File: src/rtl/div_r4_pkg.sv
// Shared types and constants for the radix-4 sequential divider.
package div_r4_pkg;

   localparam int unsigned DIV_N       = 8;
   localparam int unsigned CALC_CYCLES = DIV_N;

   typedef enum logic [1:0] {
      LOAD   = 2'd0,
      CALC   = 2'd1,
      UNLOAD = 2'd2
   } state_t;

   // Operand byte order on the input channel
   localparam logic [1:0] LD_DVD_HI = 2'd0;
   localparam logic [1:0] LD_DVD_LO = 2'd1;
   localparam logic [1:0] LD_DVS    = 2'd2;

   // Result byte order on the output channel
   localparam logic [1:0] UL_QUO_HI = 2'd0;
   localparam logic [1:0] UL_QUO_LO = 2'd1;
   localparam logic [1:0] UL_REM    = 2'd2;

endpackage

File: src/rtl/div_r4_digit.sv
// One radix-4 restoring step: picks the largest of 3D/2D/D not above the
// partial remainder and returns the quotient digit and reduced remainder.
module div_r4_digit
   import div_r4_pkg::*;
#(
   parameter int unsigned N = DIV_N
) (
   input  logic [N+1:0] pr,
   input  logic [N-1:0] d,
   output logic [1:0]   digit,
   output logic [N-1:0] rem_nx
);

   localparam int unsigned PW = N + 2;

   logic [PW-1:0] d1;
   logic [PW-1:0] d2;
   logic [PW-1:0] d3;
   logic [PW-1:0] diff;

   // With d=0 every compare passes, so digit is 3 and the remainder just
   // shifts the dividend through, leaving dividend[N-1:0] after N steps.
   always_comb begin
      d1    = PW'(d);
      d2    = d1 << 1;
      d3    = d1 + d2;
      digit = 2'd0;
      diff  = pr;
      if (pr >= d3) begin
         digit = 2'd3;
         diff  = pr - d3;
      end else if (pr >= d2) begin
         digit = 2'd2;
         diff  = pr - d2;
      end else if (pr >= d1) begin
         digit = 2'd1;
         diff  = pr - d1;
      end
      rem_nx = N'(diff);
   end

endmodule

File: src/rtl/div_r4_seq.sv
// Byte-serial 2N/N radix-4 divider: loads dividend hi/lo and divisor, iterates
// N cycles, then unloads quotient hi/lo and remainder. Option: DIV_R4_ZERO_BYPASS_EN.
module div_r4_seq
   import div_r4_pkg::*;
#(
   parameter int unsigned N = DIV_N
) (
   input  logic         clk,
   input  logic         rst,
   input  logic         in_valid,
   input  logic [N-1:0] in_data,
   output logic         in_ready,
   output logic         out_valid,
   output logic [N-1:0] out_data,
   input  logic         out_ready,
   output logic         dz,
   output logic         busy
);

   localparam int unsigned QW = 2 * N;
   localparam int unsigned CW = $clog2(N + 1);

   state_t         state, state_nx;
   logic [QW-1:0]  q, q_nx;
   logic [N-1:0]   rem, rem_nx;
   logic [N-1:0]   dvs, dvs_nx;
   logic [CW-1:0]  cnt, cnt_nx;
   logic [1:0]     idx, idx_nx;
   logic           in_ready_nx;
   logic           out_valid_nx;
   logic [N-1:0]   out_data_nx;
   logic           dz_nx;
   logic           busy_nx;

   logic [N+1:0]   pr;
   logic [1:0]     digit;
   logic [N-1:0]   dig_rem;

   // q holds the dividend and fills with quotient digits from the bottom
   assign pr = {rem, q[QW-1:QW-2]};

   div_r4_digit #(.N(N)) u_digit (
      .pr     (pr),
      .d      (dvs),
      .digit  (digit),
      .rem_nx (dig_rem)
   );

   always_ff @(posedge clk or negedge rst) begin
      if (!rst) begin
         state     <= LOAD;
         q         <= '0;
         rem       <= '0;
         dvs       <= '0;
         cnt       <= '0;
         idx       <= '0;
         in_ready  <= 1'b1;
         out_valid <= 1'b0;
         out_data  <= '0;
         dz        <= 1'b0;
         busy      <= 1'b0;
      end else begin
         state     <= state_nx;
         q         <= q_nx;
         rem       <= rem_nx;
         dvs       <= dvs_nx;
         cnt       <= cnt_nx;
         idx       <= idx_nx;
         in_ready  <= in_ready_nx;
         out_valid <= out_valid_nx;
         out_data  <= out_data_nx;
         dz        <= dz_nx;
         busy      <= busy_nx;
      end
   end

   always_comb begin
      state_nx = state;
      q_nx     = q;
      rem_nx   = rem;
      dvs_nx   = dvs;
      cnt_nx   = cnt;
      idx_nx   = idx;
      dz_nx    = dz;

      case (state)
         LOAD: begin
            if (in_valid && in_ready) begin
               idx_nx = idx + 2'd1;
               case (idx)
                  LD_DVD_HI: q_nx[QW-1:N] = in_data;
                  LD_DVD_LO: q_nx[N-1:0]  = in_data;
                  default: begin
                     dvs_nx   = in_data;
                     rem_nx   = '0;
                     cnt_nx   = '0;
                     idx_nx   = '0;
                     dz_nx    = (in_data == '0);
                     state_nx = CALC;
`ifdef DIV_R4_ZERO_BYPASS_EN
                     if (in_data == '0) begin
                        state_nx = UNLOAD;
                        q_nx     = '1;
                        rem_nx   = q[N-1:0];
                     end
`endif
                  end
               endcase
            end
         end

         CALC: begin
            q_nx   = {q[QW-3:0], digit};
            rem_nx = dig_rem;
            cnt_nx = cnt + CW'(1);
            if (cnt == CW'(N - 1)) begin
               state_nx = UNLOAD;
               idx_nx   = '0;
            end
         end

         UNLOAD: begin
            if (out_valid && out_ready) begin
               if (idx == UL_REM) begin
                  state_nx = LOAD;
                  idx_nx   = '0;
                  dz_nx    = 1'b0;
               end else begin
                  idx_nx = idx + 2'd1;
               end
            end
         end

         default: begin
            state_nx = LOAD;
            idx_nx   = '0;
         end
      endcase

      // Outputs are registered; out_valid lags UNLOAD entry by one cycle
      in_ready_nx  = (state_nx == LOAD);
      busy_nx      = (state_nx != LOAD);
      out_valid_nx = (state == UNLOAD) && (state_nx == UNLOAD);
      out_data_nx  = '0;
      if (state_nx == UNLOAD) begin
         case (idx_nx)
            UL_QUO_HI: out_data_nx = q_nx[QW-1:N];
            UL_QUO_LO: out_data_nx = q_nx[N-1:0];
            default:   out_data_nx = rem_nx;
         endcase
      end
   end

endmodule

File: config.mk
export PLATFORM = ihp-sg13g2
export DESIGN_NAME = div_r4_seq
export DESIGN_NICKNAME = d
export VERILOG_FILES = /design/src/rtl/div_r4_pkg.sv /design/src/rtl/div_r4_digit.sv /design/src/rtl/div_r4_seq.sv
export SDC_FILE = /design/constraint.sdc
export NUM_CORES = 1
export LEC_CHECK = 0
export BUFFER_PORTS_ARGS = -buffer_cell sg13g2_buf_1
export CORE_MARGIN = 24
export CORE_UTILIZATION = 35
export DETAILED_ROUTE_END_ITERATION = 10
export SLEW_MARGIN = 5
export SYNTH_ARGS = -nofsm -noshare
export SYNTH_HDL_FRONTEND = slang
export SYNTH_SLANG_ARGS = --single-unit
File: constraint.sdc
create_clock -name clk -period 5.43 [get_ports clk]
set_input_delay 0.8145 -clock clk [delete_from_list [all_inputs] [get_ports clk]]
set_output_delay 0.8145 -clock clk [all_outputs]
set_load 0.1 [all_outputs]
Yosys cells after proc, flatten, opt, wreduce, memory -nomap -nowiden. Index checks and enable logic that the tools add are counted.

Multiplexer cells: 35. Bitwise logic cells: 1. Reduce and logical (&&, ||, !) cells: 15. $lt $le $gt $ge: 3. Add/subtract/negate cells: 6. Equal/unequal tests: 11.

Operators with widths (count): two-way mux 8 bit (8); case mux 16 bit (2 select lines) (1); case mux 8 bit (2 select lines) (2); two-way mux 2 bit (12); subtractor 8 bit (3); two-way mux 16 bit (1); case mux 2 bit (3 select lines) (2); adder 8 x 9 -> 10 bit (1); >= comparator 10 bit (1); >= comparator 10 x 8 -> 1 bit (1); >= comparator 10 x 9 -> 1 bit (1); zero test 2 bit (4); zero test 8 bit (1); two-way mux 4 bit (2); inequality test 2 bit (second input constant) (4); case mux 4 bit (2 select lines) (1); equality test 2 x 1 -> 1 bit (second input constant) (3); equality test 2 bit (second input constant) (3); AND reduction 3 bit (2); nonzero test 2 bit (3); two-way mux 1 bit (5); AND reduction 5 bit (1); adder 4 x 1 -> 4 bit (second input constant) (1); equality test 4 x 3 -> 1 bit (second input constant) (1); 5 further kinds (7).

Bits in registers: 52. Logic and storage cells: 82. Bits of input ports: 12.

Depth between registers and ports, before layout. Gate-level depths: netlist of the first run.

Word-level depth: 8. Gate-level depth with buffers: 15. Gate-level depth less buffers: 11.

Modules after synthesis. A second synthesis of the first run with hierarchy kept.

Cell total of the unflattened synthesis: 467. Area total of the unflattened synthesis: 6840.1 um^2.

By module, submodules not included: div_r4_seq (area an instance 4320.1 um^2, instances 1, cells an instance 217, seq. area each 2547.4 um^2); div_r4_digit (area an instance 2520.0 um^2, instances 1, cells an instance 250, seq. area each 0.0 um^2).

Worst setup path before layout of the first run. OpenSTA, ideal clock, no wires.

Kind: in2reg. Start point: in in_valid. End point: reg out_data[4]. Slack: 3.398 ns. Library setup time: 0.127 ns. Arrival time: 1.905 ns. Required time: 5.303 ns. Stages: 11. Cells stage by stage: inv_1 > nor2_1 > nand2b_1 > and2_1 > mux2_1 > nand2b_1 > o21ai_1 > buf_1 > mux2_1 > a21oi_1 > a21oi_1.

Cells in the longest elaborated chain, start to end: 6. Elaborated cells on any way between the ends: 14.

RTL lines: start: declaration (line div_r4_seq.sv:10) `input logic in_valid,`; logical AND 1 bit * (line div_r4_seq.sv:88) `if (in_valid && in_ready) begin`; two-way mux 2 bit * (line div_r4_seq.sv:88); case mux 2 bit (3 select lines) * (line div_r4_seq.sv:86) `case (state)`; via idx_nx[0] (line div_r4_seq.sv:28) `logic [1:0] idx, idx_nx;`; equality test 2 x 1 -> 1 bit / zero test 2 bit (equally long branches) (line div_r4_seq.sv:146) `case (idx_nx)`; case mux 8 bit (2 select lines) * (line div_r4_seq.sv:146); two-way mux 8 bit * (line div_r4_seq.sv:145) `if (state_nx == UNLOAD) begin`; via out_data_nx[4] (line div_r4_seq.sv:31) `logic [N-1:0] out_data_nx;`; end signal: assignment (line div_r4_seq.sv:71) `out_data <= out_data_nx;`; end: declaration (line div_r4_seq.sv:14) `output logic [N-1:0] out_data,`.

Mark *: on every way through the listed nets, which the timed path passes. The rest lies on a longest branch. A chain may end at the register's enable or synchronous reset.

Final worst setup path of the first run.
Start point: reg dvs[1]. End point: reg out_data[2].

Cells in the longest elaborated chain, start to end: 7. Elaborated cells on any way between the ends: 13.

RTL lines: start: declaration (line div_r4_seq.sv:26) `logic [N-1:0] dvs, dvs_nx;`; start signal: assignment (line div_r4_seq.sv:66) `dvs <= dvs_nx;`; branches (longest 3 deep; another with adder 8 x 9 -> 10 bit); two-way mux 8 bit * (line div_r4_digit.sv:29) `if (pr >= d3) begin`; case mux 8 bit (2 select lines) * (line div_r4_seq.sv:86); case mux 8 bit (2 select lines) * (line div_r4_seq.sv:146); two-way mux 8 bit * (line div_r4_seq.sv:145); via out_data_nx[2] (line div_r4_seq.sv:31).

Mark *: on every way through the listed nets, which the timed path passes.

==> results of run 1 <==
==> routing by layer <==
metal   vias up  GRT usage  wire [microns]
Metal5        -          0               5
Metal4        2          0             712
Metal3      147     0.0928            6800
Metal2     1748      0.138            7240
Metal1     1883          -               -
==> worst max-delay path: cells and delay by family (launching register included) <==
family | cells | cell delay (ns)
AND/OR/NAND/NOR | 3 | 0.39
XOR/XNOR | 1 | 0.17
AO/OA/AOI/OAI | 6 | 0.93
flip-flops | 1 | 0.21
multiplexers | 1 | 0.21
buffers and inverters | 3 | 0.53
==> synth_stat cells <==
| cell | instances |
|---|---|
| a221oi_1 | 21 |
| buf_2 | 4 |
| buf_8 | 5 |
| a22oi_1 | 24 |
| nor2b_2 | 2 |
| nand2_1 | 62 |
| mux2_1 | 11 |
| inv_2 | 2 |
| and3_1 | 4 |
| o21ai_1 | 60 |
| xnor2_1 | 21 |
| a21oi_2 | 2 |
| or4_1 | 2 |
| xor2_1 | 2 |
| or2_1 | 9 |
| nor3_2 | 1 |
| or3_1 | 3 |
| nor2_2 | 1 |
| nand4_1 | 11 |
| nor2_1 | 37 |
| nand3b_1 | 3 |
| nor4_1 | 10 |
| a21o_1 | 4 |
| dfrbpq_1 | 52 |
| inv_1 | 35 |
| buf_4 | 4 |
| nor2b_1 | 9 |
| and2_1 | 12 |
| nor3_1 | 10 |
| nand3_1 | 12 |
| buf_1 | 26 |
| nand2b_1 | 12 |
| a21oi_1 | 35 |
==> worst paths after layout <==
kind                             start     endpoint
min in group asynchronous          rst       cnt[3]
max in group asynchronous          rst       dvs[5]
worst max register to register  dvs[1]  out_data[2]
worst min register to register  cnt[2]       cnt[2]
worst min-delay path            cnt[2]       cnt[2]
worst max-delay path            dvs[1]  out_data[2]
==> flip-flops by register name, indices dropped and copies added, names as in the netlist <==
signal	flops
idx	2
q	16
out_data	8
dz	1
rem	8
state	2
busy	1
out_valid	1
dvs	8
cnt	4
in_ready	1
==> metrics by stage <==
| stage | utilization | setup slack, ns | instance area, sq um | cells | hold slack, ns |
|---|---|---|---|---|---|
| 2_1_floorplan | - | 3.40 | 6930 | 508 | 0.272 |
| 3_3_place_gp | 0.364 | 3.01 | 6960 | 528 | 0.286 |
| 3_5_place_dp | 0.364 | 2.91 | 6960 | 528 | 0.293 |
| 4_1_cts | 0.376 | 2.90 | 7190 | 541 | 0.298 |
| 5_1_grt | 0.376 | 2.58 | 7190 | 541 | 0.322 |
| 6_report | 0.376 | 2.86 | 7190 | 541 | 0.297 |
==> cells by family after synthesis <==
group                     after synthesis  share of synthesized area
AOI/OAI and AO/OA                     146                      0.217
buffers and inverters                  76                     0.0874
xor gates and xnor gates               23                     0.0482
muxes                                  11                     0.0288
DFF                                    52                      0.368
and+or+nand+nor                       200                      0.251
==> layout make-up <==
type,count,area share
sequential,52,0.354
clock inverter,4,0.00303
clock buffer,9,0.0295
inverter,37,0.0285
timing repair buffer,59,0.0595
multi-input combinational,380,0.525
==> impl_metrics.py, run 1 <==
metrics = {
    "clock_tree": {
        "cts_tree": "done",
        "cts.hold.buffers_added": 0,
        "cts_buffers": 9,
        "ctsResizeCount": 0,
        "clock_path_buffers": 2,
        "postCtsSetupRepairBufs": 0,
        "clkTransAtPathRegs_ns": 0.03,
        "clock_sinks": 52,
        "cts_max_level": 3,
        "insertion_delay_ns": 0.18,
        "root_buffer": "buf_8",
    },
    "setup_path": {
        "startpoint_type": "flip-flop",
        "crit_chain": "buf_1 -> buf_1 -> a22oi_1 -> o21ai_1 -> or2_1 -> xnor2_1 -> a221oi_1 -> nor3_2 -> a21o_1 -> buf_1 -> nand2_1 -> a221oi_1 -> mux2_1 -> a21oi_1",
        "r2r_slack_ns": 2.86,
        "crit_required_ns": 5.48,
        "crit_path_max_fanout": 8,
        "critPathMostFrequentCell": "buf_1",
        "r2r_cells": 14,
        "crit_path_max_incr_delay_ns": 0.23,
        "end_kind": "flip-flop",
        "critPathArrivalTime_ns": 2.61,
        "crit_type": "reg -> reg",
        "worst_path_max_delay_cell": "a221oi_1",
    },
    "timing": {
        "period_needed_ns": 2.57,
        "worstMarginPinSlew_ns": 0.706,
        "fmax_mhz": 389,
        "finalCritPeriodShare": 0.473,
        "worst_clock_skew_ns": 0.00518,
        "tns_ns": 0,
        "setup_viol": 0,
        "finalHoldViolations": 0,
        "drv_slew": 0,
        "drv_fanout": 0,
        "rsz0062_at_grt": "false",
        "slew_headroom": 0.719,
    },
    "synth": {
        "synthCells": 508,
        "ys_warn_count": 1,
        "syn_nets": 520,
        "netlist.area_leader.share": 0.368,
        "synthTopCellsByArea": "dfrbpq_1 (37%), o21ai_1 (7.9%), nand2_1 (6.5%), a21oi_1 (4.6%), a221oi_1 (4.4%)",
        "seq_area_frac_synth": 0.368,
        "syn_area_sq_um": 6930,
        "ys_ff_latch": 52,
        "synth.distinct_cells": 33,
        "yosysTopAreaCell": "dfrbpq_1",
        "syn_area_per_cell_sq_um": 13.6,
    },
    "cells_and_area": {
        "antenna_cells": 0,
        "syn2layout_area_growth_pct": 3.77,
        "seq_area_sq_um": 2550,
        "multi_input_area_sq_um": 3780,
        "layout_common_cells": "nand2_1 (62), o21ai_1 (60), buf_1 (59)",
        "final_common_cell": "nand2_1",
        "drive_above_1_share": 0.0314,
        "final_nets": 551,
        "fillers": 1246,
    },
    "min_path": {
        "hold_path.class": "reg -> reg",
        "worstHoldPathCells": 1,
    },
    "status": {
        "status": "finished, final reports clean",
    },
    "grt": {
        "antenna_found_initial": 0,
        "grt_util_all_layers": 0.0566,
        "grt_pass1_vias": 3690,
        "grt_max_degree": 9,
        "grt_overflow": 0,
        "grt_pass1_wl_microns": 23900,
    },
    "placed_design": {
        "dp_hpwl_microns": 12000,
        "port_buffers": 23,
        "gp_congestion": 0.489,
    },
    "detailed_routing": {
        "drt-pass1-iter-count": 4,
        "post_drt_wl_per_cell_microns": 27.3,
        "drt-initial-drc-count": 296,
        "postRouteWirelength_microns": 14800,
        "vias": 3780,
        "drcViolationCount": 0,
        "ant_nets": 0,
        "vias_per_cell": 6.99,
    },
    "run": {
        "cap_violations": 0,
    },
    "floorplanning": {
        "die-area_sq_um": 35600,
        "start_util": 0.362,
        "io-pin-count": 24,
        "chipHeight_microns": 189,
        "die_w_microns": 189,
        "core-area_sq_um": 19100,
        "num_tap_cells": 0,
        "rows": 36,
    },
}
Power of run 1 is not shown: default switching activity piles up to over one toggle a cycle in this logic, so the estimate is an artifact.
==> inputs of run 2 (changes only) <==
==> constraint.sdc (replaced) <==
create_clock -name clk -period 2.1 [get_ports clk]
set_input_delay 0.315 -clock clk [delete_from_list [all_inputs] [get_ports clk]]
set_output_delay 0.315 -clock clk [all_outputs]
set_load 0.1 [all_outputs]
==> impl_metrics.py, run 2 (synthesis gave the netlist of run 1 again) <==
metrics = {
    "run": {
        "cap_violations": 0,
    },
    "floorplanning": {
        "io-pin-count": 24,
        "chipHeight_microns": 189,
        "num_tap_cells": 0,
        "start_util": 0.362,
        "die-area_sq_um": 35600,
        "die_w_microns": 189,
        "core-area_sq_um": 19100,
        "rows": 36,
    },
    "setup_path": {
        "startpoint_type": "flip-flop",
        "r2r_slack_ns": -0.09,
        "crit_required_ns": 2.14,
        "crit_path_max_fanout": 6,
        "r2r_cells": 15,
        "critPathArrivalTime_ns": 2.23,
        "crit_type": "reg -> reg",
        "end_kind": "flip-flop",
    },
    "cells_and_area": {
        "fillers": 1237,
        "final_common_cell": "buf_1",
        "largest_reg_flops": 16,
        "final_nets": 620,
        "fin_area_sq_um": 7790,
        "layout_common_cells": "buf_1 (109), nand2_1 (61), o21ai_1 (60)",
        "syn2layout_area_growth_pct": 12.5,
        "antenna_cells": 0,
        "drive_above_1_share": 0.0787,
        "top_register": "q",
    },
    "detailed_routing": {
        "vias_per_cell": 6.71,
        "drt-pass1-iter-count": 5,
        "vias": 4096,
        "drt-initial-drc-count": 298,
        "ant_nets": 0,
        "drcViolationCount": 0,
        "postRouteWirelength_microns": 16200,
        "post_drt_wl_per_cell_microns": 26.5,
    },
    "timing": {
        "worstMarginPinSlew_ns": 0.587,
        "period_needed_ns": 2.19,
        "drv_slew": 0,
        "slew_headroom": 0.766,
        "finalCritPeriodShare": 1.04,
        "drv_fanout": 0,
        "setup_viol": 13,
        "setup_ws_ns": -0.0909,
        "worst_clock_skew_ns": 0.00521,
        "rsz0062_at_grt": "true",
        "finalHoldViolations": 0,
        "fmax_mhz": 456,
    },
    "min_path": {
        "hold_path.class": "reg -> reg",
        "worstHoldPathCells": 2,
    },
    "status": {
        "status": "finished, violations left",
        "violations": "negative setup slack",
    },
    "grt": {
        "grt_max_degree": 9,
        "grt_overflow": 0,
        "grt_pass1_vias": 3889,
        "grt_util_all_layers": 0.0600,
        "grt_pass1_wl_microns": 25400,
        "antenna_found_initial": 0,
    },
    "clock_tree": {
        "root_buffer": "buf_8",
        "cts_max_level": 3,
        "cts.hold.buffers_added": 0,
        "cts_buffers": 9,
        "clock_sinks": 52,
        "clkTransAtPathRegs_ns": 0.03,
        "insertion_delay_ns": 0.17,
        "clock_path_buffers": 2,
        "cts_tree": "done",
    },
    "placed_design": {
        "dpl_cell_area_sq_um": 7310,
        "gp_congestion": 0.494,
        "dp_hpwl_microns": 12900,
        "port_buffers": 23,
    },
}
## run 2: changes by cell type in the layout (fill, tap and decap cells not counted), moves of 7 or more
cell	before	now
dfrbpq_2	0	7
buf_2	0	17
dfrbpq_1	52	45
buf_1	59	109
## run 2: worst paths after layout
path / startpoint / endpoint
setup / recovery: dvs[1] / out_data[6]
hold / removal: dz / dz
setup reg to reg: dvs[1] / out_data[6]
hold reg to reg: dz / dz
max in group asynchronous: rst / out_data[6]
min in group asynchronous: rst / q[2]
## run 2: cell type report
class | count | area [sq um] | area share
inverter | 37 | 205 | 0.0263
clock inverter | 4 | 21.8 | 0.00279
sequential | 52 | 2560 | 0.328
timing repair buffer | 128 | 992 | 0.127
clock buffer | 9 | 212 | 0.0272
multi-input combinational | 380 | 3800 | 0.488
## run 2: stage by stage
step | setup WS (ns) | utilization | instances | TNS, ns | hold WS, ns
after floorplan | 0.137 | - | 508 | 0 | 0.272
after global placement | 0.00115 | 0.382 | 570 | 0 | 0.289
after detailed placement | -0.0986 | 0.382 | 570 | -0.593 | 0.299
after CTS | 0.00496 | 0.399 | 595 | 0 | 0.310
after global routing | -0.196 | 0.407 | 610 | -2.33 | 0.326
final | -0.0909 | 0.407 | 610 | -0.589 | 0.306
## run 2: timing repair
action,CTS,global route
cloned,0,0
setup buffers,12,15
resized for setup,5,12
pin swaps,7,24
setup endpoints to repair,12,17
## run 2: critical path, cell delays in order, from the launching register on
cell and delay, ns:
dfrbpq_2 0.21, buf_2 0.09, nor2b_2 0.06, nand3_1 0.09, a221oi_1 0.16, buf_2 0.13
o21ai_1 0.10, a221oi_1 0.25, buf_1 0.13, or3_1 0.09, a21oi_2 0.09, buf_2 0.12
a221oi_1 0.21, or2_1 0.12, a221oi_1 0.09, o21ai_1 0.11
## run 2: per-layer routing
metal | vias to the layer above | GRT usage | wire length, microns
Metal2 | 1895 | 0.147 | 8120
Metal1 | 2014 | - | -
Metal4 | 2 | 0.000248 | 947
Metal3 | 185 | 0.0973 | 7110
Metal5 | - | 0.000390 | 5
Power of run 2 is left out for the same reason.
==> inputs of run 3 (changes only) <==
--- a/config.mk
+++ b/config.mk
@@ -9,6 +9,7 @@
 export CORE_MARGIN = 24
 export CORE_UTILIZATION = 35
 export DETAILED_ROUTE_END_ITERATION = 10
+export PLACE_DENSITY = 0.58
 export SLEW_MARGIN = 5
 export SYNTH_ARGS = -nofsm -noshare
 export SYNTH_HDL_FRONTEND = slang
==> impl_metrics.py, run 3 (synthesis gave the netlist of run 1 again) <==
metrics = {
    "status": {
        "status": "finished, violations left",
        "violations": "negative setup slack",
    },
    "detailed_routing": {
        "drt-pass1-iter-count": 4,
        "drcViolationCount": 0,
        "routed-wl-metal3_microns": 6940,
        "postRouteWirelength_microns": 16300,
        "post_drt_wl_per_cell_microns": 26.1,
        "ant_nets": 0,
        "metal2Wirelength_microns": 8670,
        "vias": 4062,
        "vias_per_cell": 6.50,
        "drt-initial-drc-count": 238,
        "dr_wl_metal4_microns": 723,
    },
    "placed_design": {
        "gp_congestion": 0.476,
        "dp_hpwl_microns": 12800,
        "port_buffers": 23,
    },
    "setup_path": {
        "crit_chain": "buf_1 -> o21ai_1 -> a21oi_1 -> a221oi_1 -> buf_2 -> a22oi_1 -> a221oi_1 -> buf_1 -> nor3_2 -> a21o_2 -> buf_8 -> a221oi_1 -> or2_1 -> a221oi_1 -> o21ai_1",
        "r2r_slack_ns": -0.13,
        "critPathArrivalTime_ns": 2.26,
        "crit_required_ns": 2.13,
        "end_kind": "flip-flop",
        "crit_path_max_fanout": 8,
        "r2r-end": "out_data[3]",
        "crit_path_max_incr_delay_ns": 0.22,
        "startpoint_type": "flip-flop",
        "r2r_start": "q[14]",
        "worst_path_max_delay_cell": "dfrbpq_1",
        "critPathMostFrequentCell": "a221oi_1",
        "crit_type": "reg -> reg",
        "r2r_cells": 15,
    },
    "timing": {
        "hold_ws_ns": 0.302,
        "worst_clock_skew_ns": 0.00366,
        "drv_fanout": 0,
        "setup_viol": 15,
        "drv_slew": 0,
        "finalHoldViolations": 0,
        "fmax_mhz": 448,
        "worstMarginPinSlew_ns": 0.485,
        "setup_ws_ns": -0.131,
        "rsz0062_at_grt": "true",
        "period_needed_ns": 2.23,
        "slew_headroom": 0.806,
        "finalCritPeriodShare": 1.06,
    },
    "grt": {
        "grt_pass1_wl_microns": 25900,
        "grt_max_degree": 9,
        "grt_pass1_vias": 4031,
        "grt_overflow": 0,
        "antenna_found_initial": 0,
        "grt_util_all_layers": 0.0614,
    },
    "clock_tree": {
        "clock_sinks": 52,
        "root_buffer": "buf_8",
        "cts.hold.buffers_added": 0,
        "clkTransAtPathRegs_ns": 0.03,
        "cts_max_level": 3,
        "insertion_delay_ns": 0.18,
        "cts_buffers": 9,
        "clock_path_buffers": 2,
        "cts_tree": "done",
    },
    "floorplanning": {
        "die_w_microns": 189,
        "io-pin-count": 24,
        "chipHeight_microns": 189,
        "start_util": 0.362,
        "core-area_sq_um": 19100,
        "rows": 36,
        "num_tap_cells": 0,
        "die-area_sq_um": 35600,
    },
    "cells_and_area": {
        "final_common_cell": "buf_1",
        "top_register": "q",
        "largest_reg_flops": 16,
        "antenna_cells": 0,
        "syn2layout_area_growth_pct": 15.6,
        "layout_common_cells": "buf_1 (123), nand2_1 (61), o21ai_1 (60)",
        "final_nets": 635,
        "drive_above_1_share": 0.0816,
        "utilization": 0.419,
    },
    "run": {
        "cap_violations": 0,
    },
    "min_path": {
        "holdPathEnd": "cnt[2]",
        "worstHoldPathCells": 1,
        "min_from": "cnt[2]",
        "hold_path.class": "reg -> reg",
    },
}
## run 3: through the flow
step                      area, sq um  cells  worst slack (ns)  TNS (ns)
after detailed placement         7480    588            -0.167    -0.893
after global routing             8010    625            -0.310     -3.50
after floorplan                  6930    508             0.137         0
final                            8010    625            -0.131     -1.13
after CTS                        7890    615           -0.0709    -0.406
after global placement           7480    588           -0.0845    -0.424
## run 3: cell type report
type                    count  area (sq um)
clock buffers               9           212
clock inverters             4          21.8
fillers                  1240         11100
inverters                  37           209
multi-input cells         380          3840
flip-flops and latches     52          2550
repair buffers            143          1180
## run 3: critical path: cells and delay by family (launching register included)
kind | cells | cell delay [ns]
simple gates | 2 | 0.18
buf+inv | 4 | 0.45
compound gates | 9 | 1.25
flops | 1 | 0.22
## run 3: worst max-delay path by stage
stage,from,to,slack [ns],cells past startpoint
2_1_floorplan,dvs[1],out_data[2],0.14,13
3_5_place_dp,dvs[0],out_data[0],-0.17,14
5_1_grt,dvs[1],out_data[3],-0.31,14
6_report,q[14],out_data[3],-0.13,15
4_1_cts,dvs[1],out_data[3],-0.07,15
3_3_place_gp,dvs[0],out_data[0],-0.08,14
## run 3: per-layer routing
| metal | track usage | share of wire | up-vias |
|---|---|---|---|
| Metal2 | 0.159 | 0.53 | 1889 |
| Metal3 | 0.0933 | 0.43 | 120 |
| Metal4 | 0.000993 | 0.044 | 0 |
| Metal1 | - | - | 2053 |
| Metal5 | 0 | 0 | - |
## run 3: timing repair
item	CTS	global route
setup buffers	15	10
pin swaps	26	24
endpoints found under the setup margin	14	17
resized for setup	12	8
Power of run 3 is left out for the same reason.
